`config.mk`:
```
export PLATFORM = asap7
export DESIGN_NAME = reg_file_sb
export DESIGN_NICKNAME = d
export VERILOG_FILES = /design/src/rtl/reg_file_pkg.sv /design/src/rtl/reg_file_scoreboard.sv /design/src/rtl/reg_file_sb.sv
export SDC_FILE = /design/constraint.sdc
export NUM_CORES = 1
export LEC_CHECK = 0
export BUFFER_PORTS_ARGS = -buffer_cell BUFx2_ASAP7_75t_R
export CAP_MARGIN = 15
export CORE_ASPECT_RATIO = 2
export CORE_MARGIN = 1
export CORE_UTILIZATION = 55
export CORNER = WC
export CTS_CLUSTER_SIZE = 24
export DETAILED_ROUTE_END_ITERATION = 12
export GPL_ROUTABILITY_DRIVEN = 0
export HOLD_SLACK_MARGIN = 10.0
export PLACE_DENSITY = 0.78
export SLEW_MARGIN = 20
export SYNTH_ARGS = -nofsm -noshare
export SYNTH_HDL_FRONTEND = slang
export SYNTH_SLANG_ARGS = --single-unit
```
`constraint.sdc`:
```
# times in ps, capacitances in fF
create_clock -name clk -period 690 [get_ports clk]
set_input_delay 138 -clock clk [delete_from_list [all_inputs] [get_ports clk]]
set_output_delay 138 -clock clk [all_outputs]
set_load 5 [all_outputs]
```
`src/rtl/reg_file_pkg.sv`:
```
// Shared widths, the 8x16 reset image and width helpers for the register file
// with scoreboard.
package reg_file_pkg;
   localparam int DEF_DATA_W = 16;
   localparam int DEF_NREGS  = 8;

   // Entry 0 holds R0.
   localparam logic [7:0][15:0] RST_IMG = {16'd66, 16'd64, 16'd0, 16'd0,
                                           16'd69, 16'd4,  16'd14, 16'd1};

   function automatic int addr_w(input int n);
      return (n <= 1) ? 1 : $clog2(n);
   endfunction

   function automatic int cnt_w(input int n);
      return addr_w(n) + 1;
   endfunction
endpackage

```
`src/rtl/reg_file_scoreboard.sv`:
```
// Busy-bit scoreboard: issue sets a bit, write-back clears it, and issue wins
// on a same-address collision. Also keeps a registered popcount.
module reg_file_scoreboard
   import reg_file_pkg::*;
#(
   parameter  int NREGS  = DEF_NREGS,
   localparam int ADDR_W = addr_w(NREGS),
   localparam int CNT_W  = cnt_w(NREGS)
) (
   input  logic              i_clk,
   input  logic              i_rst_n,
   input  logic              i_we,
   input  logic [ADDR_W-1:0] i_wr_addr,
   input  logic              i_iss_valid,
   input  logic [ADDR_W-1:0] i_iss_addr,
   output logic [NREGS-1:0]  o_busy,
   output logic [CNT_W-1:0]  o_busy_cnt
);
   logic [NREGS-1:0] r_busy;
   logic [NREGS-1:0] w_busy_nxt;
   logic [CNT_W-1:0] r_cnt;

   always_comb begin
      w_busy_nxt = r_busy;
      if (i_we)        w_busy_nxt[i_wr_addr]  = 1'b0;
      if (i_iss_valid) w_busy_nxt[i_iss_addr] = 1'b1;
   end

   // Count is taken from the next-state vector so it tracks the bits exactly.
   always_ff @(posedge i_clk) begin
      if (!i_rst_n) begin
         r_busy <= '0;
         r_cnt  <= '0;
      end else begin
         r_busy <= w_busy_nxt;
         r_cnt  <= CNT_W'($countones(w_busy_nxt));
      end
   end

   assign o_busy     = r_busy;
   assign o_busy_cnt = r_cnt;
endmodule

```
`src/rtl/reg_file_sb.sv`:
```
// Register file with two combinational read ports and an issue scoreboard.
// Define REG_FILE_BYPASS_EN to forward same-cycle write data/busy to reads.
module reg_file_sb
   import reg_file_pkg::*;
#(
   parameter  int DATA_W = DEF_DATA_W,
   parameter  int NREGS  = DEF_NREGS,
   localparam int ADDR_W = addr_w(NREGS)
) (
   input  logic              clk,
   input  logic              rst_n,
   input  logic              we,
   input  logic [ADDR_W-1:0] wr_addr,
   input  logic [DATA_W-1:0] wr_data,
   input  logic [ADDR_W-1:0] rd_addr1,
   input  logic [ADDR_W-1:0] rd_addr2,
   output logic [DATA_W-1:0] rd_data1,
   output logic [DATA_W-1:0] rd_data2,
   output logic              rd_busy1,
   output logic              rd_busy2,
   input  logic              iss_valid,
   input  logic [ADDR_W-1:0] iss_addr,
   output logic [ADDR_W:0]   busy_cnt
);
   localparam bit USE_IMG = (DATA_W == 16) && (NREGS == 8);

   logic [NREGS-1:0][DATA_W-1:0] r_regs;
   logic [NREGS-1:0]             w_busy;

   function automatic logic [DATA_W-1:0] rst_val(input int i);
      logic [2:0] idx;
      idx = i[2:0];
      if (USE_IMG) return DATA_W'(RST_IMG[idx]);
      return '0;
   endfunction

   always_ff @(posedge clk) begin
      if (!rst_n) begin
         for (int i = 0; i < NREGS; i++) r_regs[i] <= rst_val(i);
      end else if (we) begin
         r_regs[wr_addr] <= wr_data;
      end
   end

   reg_file_scoreboard #(.NREGS(NREGS)) u_sb (
      .i_clk      (clk),
      .i_rst_n    (rst_n),
      .i_we       (we),
      .i_wr_addr  (wr_addr),
      .i_iss_valid(iss_valid),
      .i_iss_addr (iss_addr),
      .o_busy     (w_busy),
      .o_busy_cnt (busy_cnt)
   );

`ifdef REG_FILE_BYPASS_EN
   logic w_hit1, w_hit2, w_iss_wr;
   assign w_hit1   = we && (rd_addr1 == wr_addr);
   assign w_hit2   = we && (rd_addr2 == wr_addr);
   // A forwarded register stays busy only if a new producer claims it now.
   assign w_iss_wr = iss_valid && (iss_addr == wr_addr);
   assign rd_data1 = w_hit1 ? wr_data  : r_regs[rd_addr1];
   assign rd_data2 = w_hit2 ? wr_data  : r_regs[rd_addr2];
   assign rd_busy1 = w_hit1 ? w_iss_wr : w_busy[rd_addr1];
   assign rd_busy2 = w_hit2 ? w_iss_wr : w_busy[rd_addr2];
`else
   assign rd_data1 = r_regs[rd_addr1];
   assign rd_data2 = r_regs[rd_addr2];
   assign rd_busy1 = w_busy[rd_addr1];
   assign rd_busy2 = w_busy[rd_addr2];
`endif
endmodule

```
# ---- Word level (Yosys, flattened, before mapping)
# Index checks and enable logic that the tools add are counted.
dict set report op_classes {
  addsub 7
  order_cmp 6
  mux 17
  bitwise 3
  n_reduce_logical 2
}
# cell count
set ops {}
lappend ops {{128-bit bitwise mux} 1}
lappend ops {{16-bit binary-select mux with 3-bit select} 2}
lappend ops {{16-bit demux with 3-bit select} 1}
lappend ops {{16-bit 2-to-1 mux} 3}
lappend ops {{3-bit by 4-bit less-than comparator with 1-bit output, second input constant} 4}
lappend ops {{8-bit 2-to-1 mux} 2}
lappend ops {{4-bit adder} 3}
lappend ops {{1-bit by 1-bit adder with 2-bit output} 4}
lappend ops {{8-bit bitwise AND} 1}
lappend ops {{8-bit NOT} 1}
lappend ops {{8-bit bitwise OR} 1}
lappend ops {{1-bit binary-select mux with 3-bit select} 2}
lappend ops {{1-bit demux with 3-bit select} 2}
lappend ops {{3-bit by 1-bit greater-or-equal comparator with 1-bit output, second input constant} 2}
lappend ops {{1-bit 2-to-1 mux} 4}
lappend ops {{1-bit logical AND} 2}
dict set report word_totals {
  register_bits 140
  inputBits 32
  output_inout_bits 38
  word_cells 45
}

# ---- Logic depth before layout (Yosys ltp)
# Gate-level depths: netlist (run 1).
dict set report depth {
  word_depth 12
  mapped_depth 14
  depth_no_buf 12
}

# ---- By module
# Synthesis (run 1) repeated with hierarchy kept, for this count alone.
dict set report unflattened {
  cells_unflattened 1113
  hier_area_um2 131.424
}
# mod n_inst cells_per_inst area_each_um2 seq_area_each_um2
set by_module_without_submodules {}
lappend by_module_without_submodules {reg_file_sb 1 1022 120.650 37.325}
lappend by_module_without_submodules {reg_file_scoreboard 1 91 10.775 3.499}

# ---- Worst setup path after synthesis (run 1)
# No wires, ideal clock.
dict set report synth_timing {
  path_kind {in2reg}
  start {input port we}
  end {register u_sb.r_cnt[1], in the netlist u_sb.o_busy_cnt[1]}
  setup_time_ps 10.9
  t_arrival_ps 734.1
  path_slack_ps -54.9
  path_stages 14
  n_path_buf 2
  cell_sequence {INVx1 OR4x1 BUFx2 BUFx3 AO21x1 AND2x2 FAx1 INVx1 FAx1 INVx1 AND2x2 AND2x2 OA21x2 OR5x1}
}
dict set report synth_between {
  elab_chain_len 6
  elab_cells_between_ends 10
  cone_classes {7 x add/sub; 2 x mux; 1 x bitwise}
}
# element line_no
set synth_rtl {}
lappend synth_rtl {{start, declared} reg_file_sb.sv:12} ;# input logic we,
lappend synth_rtl {{8-bit 2-to-1 mux (*)} reg_file_scoreboard.sv:25} ;# if (i_we) w_busy_nxt[i_wr_addr] = 1'b0;
lappend synth_rtl {{8-bit bitwise OR (no source line)} --}
lappend synth_rtl {{8-bit 2-to-1 mux (*)} reg_file_scoreboard.sv:26} ;# if (i_iss_valid) w_busy_nxt[i_iss_addr] = 1'b1;
lappend synth_rtl {{1-bit by 1-bit adder with 2-bit output (not written as such)} reg_file_scoreboard.sv:36} ;# r_cnt <= CNT_W'($countones(w_busy_nxt));
lappend synth_rtl {{4-bit adder (not written as such)} reg_file_scoreboard.sv:36}
lappend synth_rtl {{4-bit adder (not written as such) (*)} reg_file_scoreboard.sv:36}
lappend synth_rtl {{end signal, assigned} reg_file_scoreboard.sv:36}
lappend synth_rtl {{end, declared} reg_file_scoreboard.sv:21} ;# logic [CNT_W-1:0] r_cnt;
# Every way passes the cells marked *; elsewhere a longest branch is shown, timed or not.
# A chain may end at the register's enable or synchronous reset.

# ---- Final worst setup path (run 1)
dict set report layout_timing {
  start {input port rd_addr1[0]}
  end {output port rd_data1[4]}
}
dict set report layout_between {
  elab_chain_len 2
}
# element line_no
set layout_rtl {}
lappend layout_rtl {{start, declared} reg_file_sb.sv:15} ;# input logic [ADDR_W-1:0] rd_addr1,
lappend layout_rtl {{16-bit binary-select mux with 3-bit select} reg_file_sb.sv:67} ;# assign rd_data1 = r_regs[rd_addr1];
lappend layout_rtl {{16-bit 2-to-1 mux (not written as such)} reg_file_sb.sv:67}
lappend layout_rtl {{end, declared} reg_file_sb.sv:17} ;# output logic [DATA_W-1:0] rd_data1,
# No other way between the ends. The select of a mux whose other input is x is not followed.

==> out/metrics.json, run 1 <==
{
  "status": {"value": "completed"},
  "post-synth-top-count-cell": {"value": "NAND2x1_ASAP7_75t_R"},
  "critical_path_peak_fanout": {"value": 18},
  "cts.path.max_buffers": {"value": 2},
  "cp_buf_inv_count": {"value": 3},
  "sequential_element_share_of_the_synthesized_area": {"value": 31.0, "unit": "%"},
  "critical-path-top-delay-family": {"value": "compound AO/OA/AOI/OAI gates"},
  "yosys.cell_types.count": {"value": 26},
  "vias": {"value": 9584},
  "layout.cells.non_filler": {"value": 1258},
  "drt_first_pass_iters": {"value": 4},
  "synth_warnings": {"value": 1},
  "grt_max_degree": {"value": 83},
  "dp.final_hpwl": {"value": 1830, "unit": "microns"},
  "clk_pin_slew": {"value": 18, "unit": "ps"},
  "timing.final.hold_violations": {"value": 0},
  "yosys.area.top_type": {"value": "DFFHQNx1_ASAP7_75t_R"},
  "postRouteAntennaNets": {"value": 0},
  "static-leakage-power": {"value": 1770, "unit": "nW"},
  "post_synth_inst_count": {"value": 1163},
  "std_cell_rows": {"value": 80},
  "effective_utilization_at_floorplan": {"value": 55.8, "unit": "%"},
  "final_critical_period": {"value": 650, "unit": "ps"},
  "setup.worst_path.start_class": {"value": "input port"},
  "mappedNetlistArea": {"value": 132, "unit": "sq um"},
  "layout-area-overhead-vs-synth": {"value": 4.69, "unit": "%"},
  "achievable-frequency": {"value": 1.54, "unit": "GHz"},
  "fraction_of_final_layout_cells_sized_beyond_drive_strength_1": {"value": 39.7, "unit": "%"},
  "hold-worst-slack": {"value": 73.3, "unit": "ps"},
  "cpPeakStageDelay": {"value": 105, "unit": "ps"},
  "route.detailed.vias_per_inst": {"value": 7.62},
  "timing.setup.critical_path_class": {"value": "input port to output pin"},
  "grt_pass1_vias": {"value": 8886},
  "relSlewSlack": {"value": 22.4, "unit": "%"},
  "placeable_core_region": {"value": 236, "unit": "sq um"},
  "layout.filler_cells": {"value": 1299},
  "numCtsBuffers": {"value": 17},
  "stdcell_area": {"value": 138, "unit": "sq um"},
  "arrival_worst_endpoint": {"value": 512, "unit": "ps"},
  "drc": {"value": 0},
  "num_io_pins": {"value": 70},
  "area_of_the_die": {"value": 309, "unit": "sq um"},
  "number_of_sinks_driven_by_the_clock_tree": {"value": 140},
  "skew": {"value": 7.02, "unit": "ps"},
  "yosys_register_bits": {"value": 140},
  "cp.required": {"value": 552, "unit": "ps"},
  "wl_per_cell": {"value": 2.22, "unit": "microns"},
  "maximum_ir_drop_on_the_vdd_rail": {"value": 2.91, "unit": "mV"},
  "post_route_clock_period_utilization": {"value": 94.2, "unit": "%"},
  "setup-violations-final": {"value": 0},
  "hold_path_class": {"value": "input port to flop"},
  "grt_setup_unrepaired": {"value": "false"},
  "ys.flop_type": {"value": "DFFHQNx1_ASAP7_75t_R"},
  "dpl_cell_area": {"value": 130, "unit": "sq um"},
  "postSynthAreaPerCell": {"value": 0.113, "unit": "sq um"},
  "grt_use_total": {"value": 11.0, "unit": "%"},
  "crit_path_cell_trace": {"value": "BUFx3 > INVx1 > OA211x2 > AO21x1 > OA21x2 > BUFx2"},
  "clock_tree.htree_level_count": {"value": 4},
  "insertion_delay": {"value": 113, "unit": "ps"},
  "grt_remaining_overflow": {"value": 0},
  "commonest_cells_in_the_netlist": {"value": "NAND2x1_ASAP7_75t_R (241), OA211x2_ASAP7_75t_R (221), BUFx2_ASAP7_75t_R (206)"},
  "wire_length_reported_by_the_detailed_router": {"value": 2790, "unit": "microns"},
  "numPlacedInstances": {"value": 1222},
  "synthTopCellsByArea": {"value": "DFFHQNx1_ASAP7_75t_R (31%), OA211x2_ASAP7_75t_R (20%), NAND2x1_ASAP7_75t_R (16%), BUFx2_ASAP7_75t_R (11%), AO21x1_ASAP7_75t_R (5.3%)"},
  "mappedNetlistNets": {"value": 1198},
  "dieHeight": {"value": 23.9, "unit": "microns"},
  "final_core_util": {"value": 58.4, "unit": "%"},
  "clock_tree.root_cell": {"value": "BUFx8_ASAP7_75t_R"},
  "final_net_count": {"value": 1120},
  "timing_worst_slew_pin_value": {"value": 248, "unit": "ps"},
  "antenna_cells": {"value": 0},
  "asyncSetResetFlopFracSynth": {"value": 0, "unit": "%"},
  "synth_top_area_share": {"value": 31.0, "unit": "%"},
  "first_iter_violations": {"value": 225},
  "power_density": {"value": 3990, "unit": "mW/mm^2"},
  "end_kind": {"value": "output pin"},
  "power.total": {"value": 550, "unit": "uW"},
  "floorplan.die.width": {"value": 12.9, "unit": "microns"},
  "timing.final.max_slew_violations": {"value": 0},
  "grt_pass1_wl": {"value": 4320, "unit": "microns"},
  "cts_tree": {"value": "done"},
  "drv_cap": {"value": 0},
  "cts_setup_buffers": {"value": 0},
  "cp_slowest_cell": {"value": "OA211x2_ASAP7_75t_R"},
  "placement.io_buffers": {"value": 69},
  "post_cts_hold_buffer_count": {"value": 0}
}
[repair_timing]
item	CTS	global route
gates resized for setup	0	1
setup endpoints to repair	0	12
endpoints found under the hold margin	0	0
[per-layer routing]
layer | vias up | routed length [microns] | GRT usage [%]
M7 | - | 0 | 0
M6 | 0 | 0 | 0
M5 | 0 | 94 | 3.33
M4 | 82 | 208 | 2.32
M3 | 491 | 1600 | 26.3
M2 | 5340 | 891 | 20.9
M1 | 3671 | - | -
[state kept, by name, summed over array words and instances, names as in the netlist]
signal / cells
r_regs: 128
u_sb.o_busy: 8
u_sb.o_busy_cnt: 4
[power by group]
part           total, mW  internal (mW)  switching [mW]
clock network      0.243          0.160          0.0829
registers          0.207          0.201         0.00615
logic             0.0996         0.0460          0.0524
[worst paths after layout]
check | start | to | slack (ps) | depth (start not counted)
worst min register to register | r_regs[102] | r_regs[102] | 97 | 3
worst min-delay path | wr_data[3] | r_regs[19] | 73 | 3
worst max-delay path | rd_addr1[0] | rd_data1[4] | 40 | 6
worst max register to register | u_sb.o_busy[5] | u_sb.o_busy_cnt[1] | 90 | 11
[per-stage QoR]
stage                     TNS (ps)  setup WS, ps
final                            0          40.0
after global routing             0          28.2
after CTS                        0          5.67
after detailed placement     -54.0         -48.1
after global placement       -34.4         -34.4
after floorplan              -26.3         -26.3
[cell families after synthesis]
logic type | count (synthesis) | synth area share (%)
AO/OA/AOI/OAI | 347 | 28.8
XOR/XNOR | 4 | 0.488
adder cells (fa/ha/maj) | 3 | 0.466
buffers and inverters | 311 | 15.3
flip-flops | 140 | 31.0
AND/OR/NAND/NOR | 358 | 24.0
[layout by cell type, fill, tap and decap left out, drive strengths merged, types with 18 or more instances in the layout]
cell	count
AND2	18
AO21	80
INV	99
NAND2	241
NOR2	41
OR3	37
OA21	35
BUF	147
DFFHQN	140
OA211	221
[layout make-up]
type	count	area [sq um]	area share (%)
Multi-Input combinational cell	712	70.7	51.3
Sequential cell	140	40.8	29.6
Timing Repair Buffer	119	10.2	7.41
Clock buffer	28	6.74	4.89
Tap cell	160	4.67	3.39
Inverter	95	4.33	3.14
Clock inverter	4	0.292	0.212
[tightest hold or removal path, stage by stage]
cell and delay (ps):
BUFx2_ASAP7_75t_R 35, OAI21x1_ASAP7_75t_R 22, NAND2x1_ASAP7_75t_R 10
Power figures use the tool's default switching activity.
==> run 2: changes to the inputs <==
--- a/config.mk
+++ b/config.mk
@@ -6,11 +6,12 @@
 export NUM_CORES = 1
 export LEC_CHECK = 0
 export BUFFER_PORTS_ARGS = -buffer_cell BUFx2_ASAP7_75t_R
-export CAP_MARGIN = 15
+export CAP_MARGIN = 20
 export CORE_ASPECT_RATIO = 2
 export CORE_MARGIN = 1
 export CORE_UTILIZATION = 55
 export CORNER = WC
+export CTS_BUF_LIST = BUFx2_ASAP7_75t_R BUFx4_ASAP7_75t_R BUFx8_ASAP7_75t_R
 export CTS_CLUSTER_SIZE = 24
 export DETAILED_ROUTE_END_ITERATION = 12
 export GPL_ROUTABILITY_DRIVEN = 0
==> run 2 against run 1 <==
  * Die area unchanged
  * Total power down 16%
  * Hold slack better by 20 ps
  * Register-to-register slack about the same
  * Clock power down 36%
  * Critical endpoint is now u_sb.o_busy_cnt[1]
==> out/metrics.json, run 2 (synthesis gave the netlist of run 1 again) <==
{
  "status": {"value": "completed"},
  "setup-violations-final": {"value": 0, "change": "unchanged"},
  "layout-area-overhead-vs-synth": {"value": 2.67, "unit": "%"},
  "area_of_the_die": {"value": 309, "unit": "sq um", "change": "unchanged"},
  "clock_tree.root_cell": {"value": "BUFx8_ASAP7_75t_R"},
  "timing.final.max_slew_violations": {"value": 0, "change": "unchanged"},
  "static-leakage-power": {"value": 1710, "unit": "nW", "change": "-3.8%"},
  "grt_max_degree": {"value": 83, "change": "unchanged"},
  "r2r-end": {"value": "u_sb.o_busy_cnt[1]"},
  "power_density": {"value": 3410, "unit": "mW/mm^2", "change": "-15%"},
  "post_route_clock_period_utilization": {"value": 95.2, "unit": "%", "change": "+0.96 points"},
  "drt_first_pass_iters": {"value": 4, "change": "unchanged"},
  "skew": {"value": 4.65, "unit": "ps", "change": "-2.37 ps"},
  "maximum_ir_drop_on_the_vdd_rail": {"value": 1.84, "unit": "mV", "change": "-37%"},
  "setup.worst_path.start_class": {"value": "input port"},
  "num_io_pins": {"value": 70, "change": "unchanged"},
  "numPlacedInstances": {"value": 1222, "change": "unchanged"},
  "wl_per_cell": {"value": 2.21, "unit": "microns", "change": "-0.57%"},
  "placeable_core_region": {"value": 236, "unit": "sq um", "change": "unchanged"},
  "reg2regPathDepth": {"value": 11, "change": "unchanged"},
  "timing.final.hold_violations": {"value": 0, "change": "unchanged"},
  "top_register": {"value": "r_regs"},
  "critical_path_peak_fanout": {"value": 6, "change": "-12"},
  "number_of_sinks_driven_by_the_clock_tree": {"value": 140, "change": "unchanged"},
  "grt_pass1_vias": {"value": 8874, "change": "-0.14%"},
  "floorplan.die.width": {"value": 12.9, "unit": "microns", "change": "unchanged"},
  "cp.required": {"value": 770, "unit": "ps", "change": "+218 ps"},
  "end_kind": {"value": "flop"},
  "dieHeight": {"value": 23.9, "unit": "microns", "change": "unchanged"},
  "final_common_cell": {"value": "NAND2x1_ASAP7_75t_R"},
  "timing.setup.critical_path_class": {"value": "input port to flop"},
  "numCtsBuffers": {"value": 17, "change": "unchanged"},
  "most_used_cells_in_the_layout_excluding_fill_and_tap_cells": {"value": "NAND2x1_ASAP7_75t_R (241), OA211x2_ASAP7_75t_R (221), DFFHQNx1_ASAP7_75t_R (140), BUFx2_ASAP7_75t_R (96), INVx1_ASAP7_75t_R (91)"},
  "final_critical_period": {"value": 657, "unit": "ps", "change": "+6.65 ps"},
  "vias": {"value": 9525, "change": "-0.62%"},
  "grt_pass1_wl": {"value": 4310, "unit": "microns", "change": "about the same"},
  "insertion_delay": {"value": 92, "unit": "ps", "change": "-21 ps"},
  "clock_tree.htree_level_count": {"value": 4, "change": "unchanged"},
  "grt_use_total": {"value": 11.1, "unit": "%", "change": "about the same"},
  "worstReg2RegStart": {"value": "u_sb.o_busy[5]"},
  "first_iter_violations": {"value": 200, "change": "-11%"},
  "final_net_count": {"value": 1120, "change": "unchanged"},
  "largest_register_ffs": {"value": 128, "change": "unchanged"},
  "worstSetupEndpoint": {"value": "u_sb.o_busy_cnt[1]"},
  "dpl_worst_slack": {"value": -48.1, "unit": "ps", "change": "unchanged"},
  "antenna_cells": {"value": 0, "change": "unchanged"},
  "timing_worst_slew_pin_value": {"value": 252, "unit": "ps", "change": "+4.08 ps"},
  "cts.path.max_buffers": {"value": 2, "change": "unchanged"},
  "relSlewSlack": {"value": 21.2, "unit": "%", "change": "-1.3 points"},
  "wire_length_reported_by_the_detailed_router": {"value": 2780, "unit": "microns", "change": "-0.57%"},
  "drc": {"value": 0, "change": "unchanged"},
  "layout.cells.non_filler": {"value": 1258, "change": "unchanged"},
  "hold_path_class": {"value": "input port to flop"},
  "fraction_of_final_layout_cells_sized_beyond_drive_strength_1": {"value": 39.7, "unit": "%", "change": "unchanged"},
  "arrival_worst_endpoint": {"value": 737, "unit": "ps", "change": "+225 ps"},
  "fin_tns_setup": {"value": 0, "unit": "ps", "change": "unchanged"},
  "placement.io_buffers": {"value": 69, "change": "unchanged"},
  "route.detailed.vias_per_inst": {"value": 7.57, "change": "-0.62%"},
  "critical_path.startpoint": {"value": "wr_addr[2]"},
  "cts_tree": {"value": "done"},
  "clk_pin_slew": {"value": 23, "unit": "ps", "change": "+5 ps"},
  "worst-r2r-setup-slack": {"value": 91, "unit": "ps", "change": "about the same"},
  "std_cell_rows": {"value": 80, "change": "unchanged"},
  "hold-worst-slack": {"value": 93.0, "unit": "ps", "change": "+19.7 ps"},
  "cts_setup_buffers": {"value": 0, "change": "unchanged"},
  "dp.final_hpwl": {"value": 1830, "unit": "microns", "change": "unchanged"},
  "effective_utilization_at_floorplan": {"value": 55.8, "unit": "%", "change": "unchanged"},
  "grt_setup_unrepaired": {"value": "false"},
  "timing.final.ws_setup": {"value": 33.4, "unit": "ps", "change": "-6.65 ps"},
  "postRouteAntennaNets": {"value": 0, "change": "unchanged"},
  "final_core_util": {"value": 57.3, "unit": "%", "change": "-1.1 points"},
  "achievable-frequency": {"value": 1.52, "unit": "GHz", "change": "-1.0%"},
  "grt_remaining_overflow": {"value": 0, "change": "unchanged"},
  "drv_cap": {"value": 0, "change": "unchanged"}
}
-- run 2: critical path, cell delays in order --
cell	delay (ps)
BUFx2_ASAP7_75t_R	32
INVx1_ASAP7_75t_R	23
OR4x1_ASAP7_75t_R	59
AO32x1_ASAP7_75t_R	54
AND2x2_ASAP7_75t_R	37
FAx1_ASAP7_75t_R	83
INVx1_ASAP7_75t_R	32
FAx1_ASAP7_75t_R	78
INVx1_ASAP7_75t_R	29
AND2x2_ASAP7_75t_R	39
AND2x2_ASAP7_75t_R	32
OA21x2_ASAP7_75t_R	35
OR5x1_ASAP7_75t_R	63
-- run 2: layout make-up --
class	instances	area, sq um
clock buffer	26	3.94
clock inverter	6	0.437
fill	1314	101
inverter	95	4.33
multi-input combinational	712	70.7
sequential	140	40.8
tap	160	4.67
timing repair buffer	119	10.2
-- run 2: worst min path at each step --
stage	start	endpoint	slack (ps)	depth (start not counted)
CTS	wr_data[3]	r_regs[19]	90	3
floorplan	r_regs[0]	r_regs[0]	93	2
global placement	r_regs[48]	r_regs[48]	96	2
global route	wr_data[3]	r_regs[19]	90	3
detailed placement	r_regs[102]	r_regs[102]	97	3
finish	wr_data[3]	r_regs[19]	93	3
-- run 2: repair_timing --
item	CTS	global route
gates resized for setup	0	1
hold endpoints to repair	0	0
setup endpoints to repair	0	15
hold buffers	0	0
-- run 2: power by group --
part	internal (mW)	switching [mW]	total, mW
Sequential	0.199	0.00614	0.206
Clock	0.0855	0.0694	0.155
Combinational	0.0460	0.0524	0.0996
-- run 2: routing by layer --
| layer | vias to the layer above | wire [microns] | share of wire, % | global-route usage, % |
|---|---|---|---|---|
| M6 | 0 | 0 | 0 | 0 |
| M4 | 94 | 224 | 8.1 | 2.10 |
| M3 | 540 | 1580 | 57 | 26.4 |
| M1 | 3671 | - | - | - |
| M7 | - | 0 | 0 | 0 |
| M2 | 5220 | 876 | 32 | 20.8 |
| M5 | 0 | 99 | 3.6 | 3.53 |
-- run 2: per-stage QoR --
step | total power, mW | cell area [sq um]
after global routing | 0.471 | 135
final | 0.461 | 135
after floorplan | 0.295 | 132
after detailed placement | 0.311 | 130
after global placement | 0.310 | 130
after CTS | 0.460 | 134
==> run 3: changes to the inputs <==
--- a/config.mk
+++ b/config.mk
@@ -16,7 +16,7 @@
 export DETAILED_ROUTE_END_ITERATION = 12
 export GPL_ROUTABILITY_DRIVEN = 0
 export HOLD_SLACK_MARGIN = 10.0
-export PLACE_DENSITY = 0.78
+export PLACE_DENSITY = 0.76
 export SLEW_MARGIN = 20
 export SYNTH_ARGS = -nofsm -noshare
 export SYNTH_HDL_FRONTEND = slang
==> constraint.sdc (replaced) <==
# times in ps, capacitances in fF
create_clock -name clk -period 774 [get_ports clk]
set_input_delay 154.8 -clock clk [delete_from_list [all_inputs] [get_ports clk]]
set_output_delay 154.8 -clock clk [all_outputs]
set_load 5 [all_outputs]
==> run 3 against run 2 <==
  * Non-clock buffer count decreased by 22
  * Flip-flop and latch count unchanged
  * Core utilization decreased by 0.95 points
  * Clock power decreased by 12%
  * Global-route usage decreased by 0.099 points
  * Combinational power decreased by 14%
  * Hold slack improved by 3.4 ps
  * Routed wire length decreased by 1.1%
  * Via count decreased by 2.0%
  * Critical endpoint is now rd_data2[9]
  * Largest cell class unchanged
==> out/metrics.json, run 3 (synthesis gave the netlist of run 1 again) <==
{
  "final-seq-area": {"value": 40.8, "unit": "sq um", "change": "unchanged"},
  "fraction_of_final_layout_cells_sized_beyond_drive_strength_1": {"value": 38.2, "unit": "%", "change": "-1.5 points"},
  "clk_pin_slew": {"value": 24, "unit": "ps", "change": "about the same"},
  "antenna_cells": {"value": 0, "change": "unchanged"},
  "wire_length_reported_by_the_detailed_router": {"value": 2750, "unit": "microns", "change": "-1.1%"},
  "multi_input_comb_area": {"value": 70.7, "unit": "sq um", "change": "unchanged"},
  "hold-worst-slack": {"value": 96.4, "unit": "ps", "change": "+3.38 ps"},
  "wl_m3": {"value": 1570, "unit": "microns", "change": "-0.13%"},
  "dieHeight": {"value": 23.9, "unit": "microns", "change": "unchanged"},
  "top_register": {"value": "r_regs"},
  "number_of_sinks_driven_by_the_clock_tree": {"value": 140, "change": "unchanged"},
  "grt_remaining_overflow": {"value": 0, "change": "unchanged"},
  "timing.setup.critical_path_class": {"value": "input port to output pin"},
  "power_density": {"value": 3060, "unit": "mW/mm^2", "change": "-10%"},
  "postRouteAntennaNets": {"value": 0, "change": "unchanged"},
  "dp.final_hpwl": {"value": 1780, "unit": "microns", "change": "-2.8%"},
  "insertion_delay": {"value": 93, "unit": "ps", "change": "about the same"},
  "stdcell_area": {"value": 133, "unit": "sq um", "change": "-1.7%"},
  "grt_pass1_wl": {"value": 4230, "unit": "microns", "change": "-1.9%"},
  "num_io_pins": {"value": 70, "change": "unchanged"},
  "layout-area-overhead-vs-synth": {"value": 0.964, "unit": "%"},
  "relSlewSlack": {"value": 22.7, "unit": "%", "change": "+1.6 points"},
  "dpl_worst_slack": {"value": 0.0628, "unit": "ps", "change": "+48.2 ps"},
  "fin_tns_setup": {"value": 0, "unit": "ps", "change": "unchanged"},
  "placeable_core_region": {"value": 236, "unit": "sq um", "change": "unchanged"},
  "cts.path.max_buffers": {"value": 2, "change": "unchanged"},
  "final_common_cell": {"value": "NAND2x1_ASAP7_75t_R"},
  "power.total": {"value": 406, "unit": "uW", "change": "-12%"},
  "arrival_worst_endpoint": {"value": 531, "unit": "ps", "change": "-206 ps"},
  "cp.required": {"value": 619, "unit": "ps", "change": "-151 ps"},
  "numCtsBuffers": {"value": 17, "change": "unchanged"},
  "std_cell_rows": {"value": 80, "change": "unchanged"},
  "area_of_the_die": {"value": 309, "unit": "sq um", "change": "unchanged"},
  "floorplan.die.width": {"value": 12.9, "unit": "microns", "change": "unchanged"},
  "largest_register_ffs": {"value": 128, "change": "unchanged"},
  "drv_cap": {"value": 0, "change": "unchanged"},
  "grt_max_degree": {"value": 89, "change": "+7.2%"},
  "clock_tree.htree_level_count": {"value": 4, "change": "unchanged"},
  "status": {"value": "completed"},
  "grt_use_total": {"value": 11.0, "unit": "%", "change": "-0.099 points"},
  "most_used_cells_in_the_layout_excluding_fill_and_tap_cells": {"value": "NAND2x1_ASAP7_75t_R (241), OA211x2_ASAP7_75t_R (221), DFFHQNx1_ASAP7_75t_R (140), INVx1_ASAP7_75t_R (94), AO21x1_ASAP7_75t_R (80)"},
  "final_critical_period": {"value": 686, "unit": "ps"},
  "timing.final.ws_setup": {"value": 88.2, "unit": "ps", "change": "+54.9 ps"},
  "dpl_cell_area": {"value": 128, "unit": "sq um", "change": "-1.7%"},
  "cts_setup_buffers": {"value": 0, "change": "unchanged"},
  "post_route_clock_period_utilization": {"value": 88.6, "unit": "%"},
  "hold_path_class": {"value": "flop to flop"},
  "grt_setup_unrepaired": {"value": "false"},
  "numPlacedInstances": {"value": 1200, "change": "-1.8%"},
  "final_net_count": {"value": 1098, "change": "-2.0%"},
  "static-leakage-power": {"value": 1660, "unit": "nW", "change": "-2.5%"},
  "timing_worst_slew_pin_value": {"value": 247, "unit": "ps", "change": "-5.00 ps"},
  "drc": {"value": 0, "change": "unchanged"},
  "wl_per_cell": {"value": 2.22, "unit": "microns", "change": "+0.68%"},
  "route.m4.wl": {"value": 204, "unit": "microns", "change": "-8.9%"},
  "skew": {"value": 4.21, "unit": "ps", "change": "-0.444 ps"},
  "vias": {"value": 9336, "change": "-2.0%"},
  "end_kind": {"value": "output pin"},
  "timing.final.hold_violations": {"value": 0, "change": "unchanged"},
  "cts_tree": {"value": "done"},
  "critical_path_peak_fanout": {"value": 32, "change": "+26"},
  "effective_utilization_at_floorplan": {"value": 55.8, "unit": "%", "change": "unchanged"},
  "m2_wire_length": {"value": 885, "unit": "microns", "change": "+1.0%"},
  "layout.cells.non_filler": {"value": 1236, "change": "-1.7%"},
  "post_cts_hold_buffer_count": {"value": 0, "change": "unchanged"},
  "route.detailed.vias_per_inst": {"value": 7.55, "change": "-0.24%"},
  "maximum_ir_drop_on_the_vdd_rail": {"value": 1.54, "unit": "mV", "change": "-17%"},
  "clock_tree.root_cell": {"value": "BUFx8_ASAP7_75t_R"},
  "grt_pass1_vias": {"value": 8671, "change": "-2.3%"},
  "first_iter_violations": {"value": 232, "change": "+16%"},
  "placement.io_buffers": {"value": 69, "change": "unchanged"},
  "layout.filler_cells": {"value": 1284, "change": "-2.3%"},
  "achievable-frequency": {"value": 1.46, "unit": "GHz"},
  "drt_first_pass_iters": {"value": 4, "change": "unchanged"},
  "timing.final.max_slew_violations": {"value": 0, "change": "unchanged"},
  "post_cts_resized": {"value": 0, "change": "unchanged"},
  "setup.worst_path.start_class": {"value": "input port"},
  "final_core_util": {"value": 56.4, "unit": "%", "change": "-0.95 points"},
  "setup-violations-final": {"value": 0, "change": "unchanged"}
}
## run 3: cell types whose count changed in the layout (fill, tap and decap cells not counted), sizes merged
cell  delta
BUF     -30
INV      +8
## run 3: critical path, stage by stage
cell                 delay [ps]
BUFx2_ASAP7_75t_R            35
INVx1_ASAP7_75t_R            17
BUFx2_ASAP7_75t_R            79
OA211x2_ASAP7_75t_R         101
OR3x1_ASAP7_75t_R            51
OA21x2_ASAP7_75t_R           30
BUFx2_ASAP7_75t_R            43
## run 3: worst paths after layout
path,startpoint,end,slack [ps],cells after the start
min,r_regs[0],r_regs[0],96,2
min reg2reg,r_regs[0],r_regs[0],96,2
max,rd_addr2[1],rd_data2[9],88,7
max reg2reg,u_sb.o_busy[5],u_sb.o_busy_cnt[1],166,11
## run 3: power by group
group          switching, mW  internal (mW)  total [mW]  leakage, nW
Combinational         0.0459         0.0388      0.0859         1210
Clock                 0.0683         0.0681       0.136         77.8
Sequential           0.00539          0.178       0.183          372
Total                  0.120          0.285       0.406         1660
## run 3: layout make-up
class / count / area share [%]
clock buffer: 18 / 2.37
clock inverter: 14 / 0.878
inverter: 95 / 3.14
multi-input combinational: 712 / 53.2
sequential: 140 / 30.7
tap: 160 / 3.51
timing repair buffer: 97 / 6.16
## run 3: layer usage
metal	vias to the layer above	GRT usage, %	share of wire (%)
M1	3627	-	-
M2	5151	20.9	32
M3	478	26.1	57
M4	80	2.40	7.4
M5	0	3.03	3.0
M6	0	0	0
M7	-	0	0
